File: config.mk
export PLATFORM = ihp-sg13g2
export DESIGN_NAME = reg_file_2r1w
export DESIGN_NICKNAME = d
export VERILOG_FILES = /design/src/rtl/rf_pkg.sv /design/src/rtl/rf_word.sv /design/src/rtl/reg_file_2r1w.sv
export SDC_FILE = /design/constraint.sdc
export NUM_CORES = 1
export LEC_CHECK = 0
export BUFFER_PORTS_ARGS = -buffer_cell sg13g2_buf_2
export CAP_MARGIN = 10
export CELL_PAD_IN_SITES_DETAIL_PLACEMENT = 2
export CELL_PAD_IN_SITES_GLOBAL_PLACEMENT = 2
export CORE_MARGIN = 22
export CORE_UTILIZATION = 49
export CTS_CLUSTER_SIZE = 4
export DETAILED_ROUTE_END_ITERATION = 10
export GPL_TIMING_DRIVEN = 0
export PLACE_DENSITY_LB_ADDON = 0.1
export SLEW_MARGIN = 20
export SYNTH_ARGS = -nofsm -noshare
export SYNTH_HDL_FRONTEND = slang
export SYNTH_HIERARCHICAL = 1
export SYNTH_SLANG_ARGS = --single-unit
File: constraint.sdc
create_clock -name clk -period 3.4 [get_ports clk]
set_input_delay 0.68 -clock clk [delete_from_list [all_inputs] [get_ports clk]]
set_output_delay 0.68 -clock clk [all_outputs]
set_load 0.05 [all_outputs]
File: src/rtl/rf_pkg.sv
// Shared constants for the two-read / one-write register file.
// Holds the default geometry and the bytes-per-word helper.
package rf_pkg;
    localparam int DATA_WIDTH_DEF = 32;
    localparam int ADDR_WIDTH_DEF = 3;
    localparam int BYTES_DEF      = DATA_WIDTH_DEF / 8;

    function automatic int byte_count(input int data_width);
        return data_width / 8;
    endfunction
endpackage

File: src/rtl/rf_word.sv
// One register-file entry: byte-enabled data register plus a written-since-reset flag.
module rf_word
    import rf_pkg::*;
#(
    parameter int DATA_WIDTH = DATA_WIDTH_DEF
) (
    input  logic                    clk,
    input  logic                    reset,
    input  logic                    we,
    input  logic [DATA_WIDTH-1:0]   wdata,
    input  logic [DATA_WIDTH/8-1:0] wbe,
    output logic [DATA_WIDTH-1:0]   data,
    output logic                    valid
);
    localparam int NB = byte_count(DATA_WIDTH);

    logic [DATA_WIDTH-1:0] data_q, data_d;
    logic                  valid_q, valid_d;

    // valid is set by any write, even one with no byte lanes enabled
    always_comb begin
        data_d  = data_q;
        valid_d = valid_q;
        if (we) begin
            valid_d = 1'b1;
            for (int i = 0; i < NB; i++) begin
                if (wbe[i]) data_d[8*i +: 8] = wdata[8*i +: 8];
            end
        end
    end

    always_ff @(posedge clk) begin
        if (reset) begin
            data_q  <= '0;
            valid_q <= 1'b0;
        end else begin
            data_q  <= data_d;
            valid_q <= valid_d;
        end
    end

    assign data  = data_q;
    assign valid = valid_q;
endmodule

File: src/rtl/reg_file_2r1w.sv
// Register file with one byte-enabled write port and two registered read ports,
// optional write-to-read forwarding and optional hardwired-zero entry 0.
module reg_file_2r1w
    import rf_pkg::*;
#(
    parameter int DATA_WIDTH = DATA_WIDTH_DEF,
    parameter int ADDR_WIDTH = ADDR_WIDTH_DEF,
    parameter bit ZERO_REG   = 1'b0,
    parameter bit BYPASS     = 1'b1
) (
    input  logic                    clk,
    input  logic                    reset,
    input  logic                    we,
    input  logic [ADDR_WIDTH-1:0]   wAddr,
    input  logic [DATA_WIDTH-1:0]   wData,
    input  logic [DATA_WIDTH/8-1:0] wBe,
    input  logic                    reA,
    input  logic                    reB,
    input  logic [ADDR_WIDTH-1:0]   rAddrA,
    input  logic [ADDR_WIDTH-1:0]   rAddrB,
    output logic [DATA_WIDTH-1:0]   rDataA,
    output logic [DATA_WIDTH-1:0]   rDataB,
    output logic                    rValidA,
    output logic                    rValidB
);
    localparam int DEPTH = 2 ** ADDR_WIDTH;
    localparam int NB    = byte_count(DATA_WIDTH);

    logic [DATA_WIDTH-1:0] ent_data  [DEPTH];
    logic                  ent_valid [DEPTH];

    genvar gi;
    generate
        for (gi = 0; gi < DEPTH; gi++) begin : g_entry
            logic ent_we;
            // a hardwired-zero entry never sees a write; reads of it are forced below
            assign ent_we = we && (wAddr == ADDR_WIDTH'(gi)) && !(ZERO_REG && gi == 0);

            rf_word #(.DATA_WIDTH(DATA_WIDTH)) u_word (
                .clk   (clk),
                .reset (reset),
                .we    (ent_we),
                .wdata (wData),
                .wbe   (wBe),
                .data  (ent_data[gi]),
                .valid (ent_valid[gi])
            );
        end
    endgenerate

    logic                  port_re   [2];
    logic [ADDR_WIDTH-1:0] port_addr [2];

    assign port_re[0]   = reA;
    assign port_re[1]   = reB;
    assign port_addr[0] = rAddrA;
    assign port_addr[1] = rAddrB;

    generate
        for (gi = 0; gi < 2; gi++) begin : g_port
            logic [DATA_WIDTH-1:0] rdata_q, rdata_d;
            logic                  rvalid_q, rvalid_d;
            logic [DATA_WIDTH-1:0] sel_data;
            logic                  sel_valid;
            logic                  is_zero;
            logic                  fwd_hit;

            always_comb begin
                is_zero   = ZERO_REG && (port_addr[gi] == '0);
                fwd_hit   = BYPASS && we && (wAddr == port_addr[gi]) && !is_zero;
                sel_data  = ent_data[port_addr[gi]];
                sel_valid = ent_valid[port_addr[gi]];
                if (fwd_hit) begin
                    sel_valid = 1'b1;
                    for (int i = 0; i < NB; i++) begin
                        if (wBe[i]) sel_data[8*i +: 8] = wData[8*i +: 8];
                    end
                end
                if (is_zero) begin
                    sel_data  = '0;
                    sel_valid = 1'b1;
                end
                rdata_d  = port_re[gi] ? sel_data  : rdata_q;
                rvalid_d = port_re[gi] ? sel_valid : rvalid_q;
            end

            always_ff @(posedge clk) begin
                if (reset) begin
                    rdata_q  <= '0;
                    rvalid_q <= 1'b0;
                end else begin
                    rdata_q  <= rdata_d;
                    rvalid_q <= rvalid_d;
                end
            end
        end
    endgenerate

    assign rDataA  = g_port[0].rdata_q;
    assign rValidA = g_port[0].rvalid_q;
    assign rDataB  = g_port[1].rdata_q;
    assign rValidB = g_port[1].rvalid_q;
endmodule
Word-level counts from Yosys, hierarchy flattened
Cells that the tools add are included.

Memories kept: 0. Memory bits (writable): 0. ROM bits: 0. Logic and storage cells: 124. Bits in registers: 330. Output and inout port bits: 66. Bits in latches: 0. Bits of input ports: 50.

Add/sub/neg operators: 0. Mux-type cells: 24. Bitwise logic cells: 2. Multiply operators: 0. Shifts and indexed selects: 0. Magnitude comparators: 2. Reductions and logical operators: 43. Equal/unequal tests: 9. Div/mod/pow operators: 0.

Operators by type and width (count): 32-bit binary-select mux with 3-bit select (2); 32-bit 2-to-1 mux (6); 8-bit 2-to-1 mux (8); 2-bit AND reduction (32); 3-bit == test (second input constant) (4); 1-bit logical AND (10); 4-bit >= comparator (second input constant) (2); 3-bit NOT with 4-bit output (2); 1-bit binary-select mux with 3-bit select (2); 3-bit by 2-bit == test with 1-bit output (second input constant) (2); 3-bit == test (2); 1-bit 2-to-1 mux (6); 3-bit by 1-bit == test with 1-bit output (second input constant) (1); 3-bit logical NOT (1).

Depth between registers and ports, before layout
Gate-level depths: netlist of the first run.

Depth in word-level cells: 6. Depth in mapped cells: 7.

Modules after synthesis
The synthesis of the first run kept the hierarchy.

By module, submodules not included: rf_word (sequential area each 1616.6 µm², cells an instance 147, area an instance 3182.5 µm², instances 8); reg_file_2r1w (sequential area each 3233.3 µm², cells an instance 660, area an instance 13473.7 µm², instances 1).

Worst setup path after synthesis of the first run
No wires, ideal clock.

Path type: input to register. From: in rAddrA[0]. To: reg g_port[0].rdata_q[3], in the netlist rDataA[3]. Setup time: 0.125 ns. Setup slack: 1.805 ns. Data required time: 3.275 ns. Buffers on the path: 3. Arrival: 1.470 ns. Stages: 7. Cell sequence: buf_8 > buf_8 > buf_4 > mux4_1 > mux2_1 > nand3_1 > nand3_1.

Cells in the longest elaborated chain, start to end: 6.

RTL lines: start, declared (line reg_file_2r1w.sv:19) `input logic [ADDR_WIDTH-1:0] rAddrA,`; 3-bit NOT with 4-bit output (not written as such) (line reg_file_2r1w.sv:71) `sel_data = ent_data[port_addr[gi]];`; 32-bit binary-select mux with 3-bit select (line reg_file_2r1w.sv:71); 32-bit 2-to-1 mux (not written as such) (2 in a row) (line reg_file_2r1w.sv:71); 8-bit 2-to-1 mux (line reg_file_2r1w.sv:76) `if (wBe[i]) sel_data[8*i +: 8] = wData[8*i +: 8];`; 32-bit 2-to-1 mux * (line reg_file_2r1w.sv:73) `if (fwd_hit) begin`; end signal, assigned (line reg_file_2r1w.sv:92) `rdata_q <= rdata_d;`; end, declared (line reg_file_2r1w.sv:61) `logic [DATA_WIDTH-1:0] rdata_q, rdata_d;`.

Every way passes the cells marked *; elsewhere a longest branch is shown, timed or not. The select of a mux whose other input is x is not followed. A chain may end at the register's enable or synchronous reset.

==> flow_metrics.env, run 1 <==
export IMPL_status="finished with violations"
export IMPL_violations="fanout limit"
export IMPL_diodes=0
export IMPL_cp_start_kind="input port"
export IMPL_htree_levels=4
export IMPL_cp_end_kind="flop"
export IMPL_grt_first_pass_wirelength_um=179500
export IMPL_viasPerCell=6.946
export IMPL_worst_slack_ps=844.1
export IMPL_cts_tree="done"
export IMPL_post_route_period_util_pct=75.17
export IMPL_cts_buffers=100
export IMPL_tns_ps=0
export IMPL_fin_crit_ps=2556
export IMPL_yosys_register_bits=330
export IMPL_cp_arrival_ps=2750
export IMPL_maxSlewViolCount=0
export IMPL_dieArea_mm2=0.1062
export IMPL_max_cap_violations=0
export IMPL_synth_avg_cell_area_um2=21.21
export IMPL_ctsRootBufferMaster="buf_16"
export IMPL_ant_nets=0
export IMPL_min_from="rDataB[23]"
export IMPL_power_density_mw_per_mm2=268.4
export IMPL_worst_slew_pin_slew_ps=578.6
export IMPL_portBuffers=105
export IMPL_first_global_vias=18158
export IMPL_regToRegStartpoint="g_entry[2].u_word/data[5]"
export IMPL_wirelength_um=129500
export IMPL_metal4_length_um=7656
export IMPL_cts_sink_count=330
export IMPL_fin_skew_ps=9.642
export IMPL_post_route_drc_count=0
export IMPL_die_y_um=325.9
export IMPL_track_usage_pct=15.81
export IMPL_hold_viol_final=0
export IMPL_fmax_ghz=0.3913
export IMPL_drt_iter0_markers=1336
export IMPL_ys_seq_area_share_pct=41.52
export IMPL_start_util_pct=49.40
export IMPL_nets=2570
export IMPL_detail_route_wl_per_cell_um=51.13
export IMPL_clk_pin_slew_ps=20
export IMPL_clk_latency_ps=340
export IMPL_hpwl_um=95440
export IMPL_final_setup_viol_count=0
export IMPL_num_vias=17588
export IMPL_max_slew_margin_rel_pct=76.93
export IMPL_cts_repair_resized=0
export IMPL_rsz0062_at_grt="no"
export IMPL_rows=74
export IMPL_wl_metal2_um=68430
export IMPL_top_layer_used="Metal5"
export IMPL_dr_wl_metal3_um=53360
export IMPL_worstPathRequired_ps=3600
export IMPL_ios=116
export IMPL_min_path_type="reg -> reg"
export IMPL_grt_ovfl_total=0
export IMPL_synth_warnings=11
export IMPL_cp_startpoint="reset"
export IMPL_total_leakage_power_nw=2278
export IMPL_cp_max_fo=8
export IMPL_postCtsSetupBuffers=0
export IMPL_post_place_ws_ps=587.8
export IMPL_core_area_mm2=0.07881
export IMPL_die_width_um=325.9
export IMPL_syn_inst=1836
export IMPL_path_class="in -> reg"
export IMPL_cts_hold_buf=0
export IMPL_grt_max_degree=17
export IMPL_antenna_found_initial=0
export IMPL_cts_buffer_depth=3
export IMPL_gp_congestion=0.4978
export IMPL_nWellTaps=0
export IMPL_ir_worst_vdd_mv=4.602
export IMPL_layout_drive_gt1_share_pct=21.76
export IMPL_syn_area_mm2=0.03893
export IMPL_drv_fanout=1
export IMPL_first_pass_iters=4
export IMPL_hold_slack_ps=294.7
export IMPL_area_growth_syn_to_layout_pct=24.52
export IMPL_ys_types=28
synthesized netlist by cell type (all sizes together):
cell,n,area (um^2)
nand3,192,1742
tiehi,9,65.32
and2,36,384.7
dfrbpq,330,16170
xor2,6,87.09
nand2b,3,27.22
inv,3,16.33
xnor2,6,87.09
nand2,70,508.0
nand3b,2,25.40
nor2,26,188.7
nand4,8,87.09
nor4,4,65.32
nor3,2,18.14
nor2b,512,5225
o21ai,2,18.14
buf,167,3306
or3,2,25.40
mux4,132,5030
mux2,322,5842
a21oi,2,18.14
placed cells by master (no fill, tap or decap), drive strengths merged:
cell	n
o21ai	2
nand3	192
nand4	8
nor2b	512
dfrbpq	330
xnor2	6
and2	36
nand3b	2
nor4	4
buf	541
mux4	132
nand2	70
xor2	6
tiehi	330
nor2	26
or3	2
a21oi	2
nand2b	3
nor3	2
mux2	322
inv	4
kinds of logic (layout without fill, tap and decap cells):
logic type	after synthesis	in the layout	share of synthesized area (%)
AOI/OAI and AO/OA	4	4	0.09321
xor gates and xnor gates	12	12	0.4474
buffers and inverters	170	545	8.533
DFF	330	330	41.52
muxes	454	454	27.92
other	9	330	0.1678
and+or+nand+nor	857	857	21.31
sequential cells by signal (all words and copies together) (netlist names):
name / cells
g_entry.u_word/valid: 8
rValidB: 1
g_entry.u_word/data: 256
rDataA: 32
rValidA: 1
rDataB: 32
critical path, stage by stage:
cell and delay, ps:
buf_2 120, buf_1 180, buf_4 130, buf_1 160
nor2_1 470, buf_1 240, buf_1 370, nand3_1 270
nand3_1 120
layer usage:
metal	global-route usage, %	up-vias
Metal1	-	7895
Metal2	40.83	8973
Metal3	23.21	710
Metal4	1.163	10
Metal5	0	-
path summary, 6_finish.rpt:
path | to | slack (ps) | cells after the start
min | rDataB[23] | 290 | 2
min reg2reg | rDataB[23] | 290 | 2
max reg2reg | rDataB[5] | 2440 | 4
max | rDataA[14] | 840 | 9
power by group:
part	switching [W]	internal [W]
sequential	0.0000291	0.00533
clock	0.00180	0.00480
combinational	0.000549	0.000490
total	0.00238	0.0106
layout make-up:
class	instances	area, um^2
fillers	4161	30330
inverters	3	16.33
repair buffers	261	2085
flip-flops and latches	330	16170
clock inverters	1	7.258
plain buffers	167	3306
clock buffers	113	5126
multi-input cells	1327	19380
tie cells	330	2395
metrics by stage:
step                      area [um^2]  power (W)  instances  utilization, %
final                           48480    0.01301       2532           61.51
after global routing            48480    0.01321       2532           61.51
after CTS                       48480    0.01296       2532           61.51
after detailed placement        43350   0.006394       2418           55.00
after global placement          42220   0.006302       2262           53.56
after floorplan                 41260   0.006043       2157               -
(Power assumes the default switching activity.)
==> run 2, diff against run 1 <==
CORE_UTILIZATION = 41   (was 49)
clock period = 2.2 ns   (was 3.4 ns; I/O delays follow)
==> run 2 against run 1 <==
The flow still finishes with violations (fanout limit). First-iteration DRC count is 28% lower. Routed wire length down 1.6%. Critical path type unchanged. Combinational power rose by 55%. Clock power increased by 54%. Final area increased by 0.13%. Clock skew is 3.8 ps higher. Register-to-register slack worse by 1200 ps. Highest routed layer unchanged.
==> flow_metrics.env, run 2 (synthesis gave the netlist of run 1 again) <==
export IMPL_worstPathRequired_ps=2410
export IMPL_power_density_mw_per_mm2=413.4
export IMPL_cp_end_kind="flop"
export IMPL_wirelength_um=127400
export IMPL_r2r_setup_slack_ps=1260
export IMPL_fmax_ghz=0.4639
export IMPL_worst_slew_pin_slew_ps=625.4
export IMPL_start_util_pct=41.33
export IMPL_drt_iter0_markers=968
export IMPL_ctsRootBufferMaster="buf_16"
export IMPL_fin_crit_ps=2155
export IMPL_cts_hold_buf=0
export IMPL_cpMaxStageDelayCell="buf_1"
export IMPL_dpl_cell_area_mm2=0.04335
export IMPL_max_slew_margin_rel_pct=75.06
export IMPL_dieArea_mm2=0.1240
export IMPL_mostFrequentLayoutCells="nor2b_1 (352), dfrbpq_1 (330), tiehi (330)"
export IMPL_antenna_found_initial=0
export IMPL_p_int_w=0.01642
export IMPL_grt_first_pass_wirelength_um=174500
export IMPL_num_vias=16437
export IMPL_regToRegStartpoint="g_entry[1].u_word/data[9]"
export IMPL_ios=116
export IMPL_seqPwrFrac_pct=41.3
export IMPL_maxSlewViolCount=0
export IMPL_fin_skew_ps=13.44
export IMPL_critPathMaxStageDelay_ps=300
export IMPL_core_area_mm2=0.09421
export IMPL_first_pass_iters=5
export IMPL_portBuffers=105
export IMPL_cp_start_kind="input port"
export IMPL_combPwrFrac_pct=8.0
export IMPL_layout_commonest_cell="nor2b_1"
export IMPL_cp_max_fo=8
export IMPL_dp_cells=2418
export IMPL_nets=2572
export IMPL_netSwitchingFraction_pct=18.15
export IMPL_diodes=0
export IMPL_detail_route_wl_per_cell_um=50.27
export IMPL_final_util_pct=51.53
export IMPL_final_area_mm2=0.04854
export IMPL_ir_worst_vdd_mv=7.981
export IMPL_cts_buffers=100
export IMPL_path_common_cell="buf_1"
export IMPL_first_global_vias=17639
export IMPL_largest_reg_flops=256
export IMPL_nWellTaps=0
export IMPL_viasPerCell=6.487
export IMPL_track_usage_pct=13.50
export IMPL_ant_nets=0
export IMPL_clk_latency_ps=350
export IMPL_critPathTopFamily="buffers and inverters"
export IMPL_cp_arrival_ps=2370
export IMPL_grt_max_degree=17
export IMPL_hold_viol_final=0
export IMPL_die_y_um=352.2
export IMPL_violations="fanout limit"
export IMPL_gp_congestion=0.4942
export IMPL_hold_path_depth=2
export IMPL_path_class="in -> reg"
export IMPL_fin_cells=2534
export IMPL_p_sw_w=0.003643
export IMPL_worstPathCellList="buf_2 -> buf_1 -> buf_4 -> buf_1 -> nand3b_1 -> nor4_2 -> buf_8 -> buf_8 -> buf_1 -> nand3_1 -> nand3_1"
export IMPL_htree_levels=4
export IMPL_area_growth_syn_to_layout_pct=24.68
export IMPL_max_cap_violations=0
export IMPL_post_route_drc_count=0
export IMPL_min_from="rDataA[26]"
export IMPL_cts_sink_count=330
export IMPL_grt_ovfl_total=0
export IMPL_rr_endpoint="rDataA[9]"
export IMPL_hpwl_um=99730
export IMPL_total_leakage_power_nw=3206
export IMPL_drv_fanout=1
export IMPL_die_width_um=352.2
export IMPL_min_path_type="reg -> reg"
export IMPL_rsz0062_at_grt="no"
export IMPL_rr_worst_depth=4
export IMPL_layout_drive_gt1_share_pct=22.34
export IMPL_clkPwrFrac_pct=50.7
export IMPL_status="finished with violations"
export IMPL_rows=81
export IMPL_clk_pin_slew_ps=20
export IMPL_post_route_period_util_pct=97.97
export IMPL_cts_tree="done"
export IMPL_final_setup_viol_count=0
export IMPL_cts_buffer_depth=3
export IMPL_min_to="rDataA[26]"
export IMPL_path_buf_inv=7
==> run 2: worst max path at each step <==
stage                                  to  startpoint  slack, ps  cells after the start
3_5_place_dp    g_entry[1].u_word/data[2]       reset       -570                      9
2_1_floorplan                   rDataA[3]   rAddrA[0]        840                      7
4_1_cts        g_entry[1].u_word/data[10]       reset         40                      9
6_report                        rDataA[3]       reset         40                     11
5_1_grt                         rDataA[3]       reset         20                     11
3_3_place_gp                    rDataA[9]       reset       -130                      6
==> run 2: repair_timing <==
action,4_1_cts,5_1_grt
resized for setup,6,8
setup endpoints to repair,104,22
pin swaps,1,1
setup buffers,2,0
==> run 2: worst min-delay path: stages, from the launching register on <==
cell	delay [ps]
dfrbpq_1	170
nand2_1	40
nand3_1	50
==> run 2: power groups by stage <==
stage	combinational (W)	clock (W)	sequential [W]
2_1_floorplan	0.000991	0	0.00835
3_3_place_gp	0.00143	0	0.00834
3_5_place_dp	0.00157	0	0.00834
4_1_cts	0.00158	0.0102	0.00828
5_1_grt	0.00169	0.0105	0.00829
6_report	0.00161	0.0102	0.00829
==> run 2: metal layers <==
metal,up-vias,wire [um],track usage [%]
Metal4,7,4303,0.6191
Metal5,-,49,0
Metal3,362,58310,22.20
Metal2,8156,64720,32.21
Metal1,7912,-,-
==> run 2: final cells by class <==
| type | instances | area [um^2] |
|---|---|---|
| tie cells | 330 | 2395 |
| multi-input cells | 1327 | 19390 |
| inverters | 3 | 16.33 |
| repair buffers | 263 | 2136 |
| plain buffers | 167 | 3306 |
| flip-flops and latches | 330 | 16170 |
| clock inverters | 1 | 7.258 |
| fillers | 5452 | 45660 |
| clock buffers | 113 | 5126 |
==> run 2: metrics by stage <==
stage | hold slack, ps | setup TNS [ps] | total power [W] | worst slack (ps)
after floorplan | 290.9 | 0 | 0.009339 | 845.0
after detailed placement | 297.0 | -72370 | 0.009911 | -574.4
after CTS | 275.8 | 0 | 0.02005 | 43.60
final | 299.3 | 0 | 0.02007 | 44.58
after global routing | 255.8 | 0 | 0.02045 | 17.48
after global placement | 289.7 | -1154 | 0.009763 | -127.6
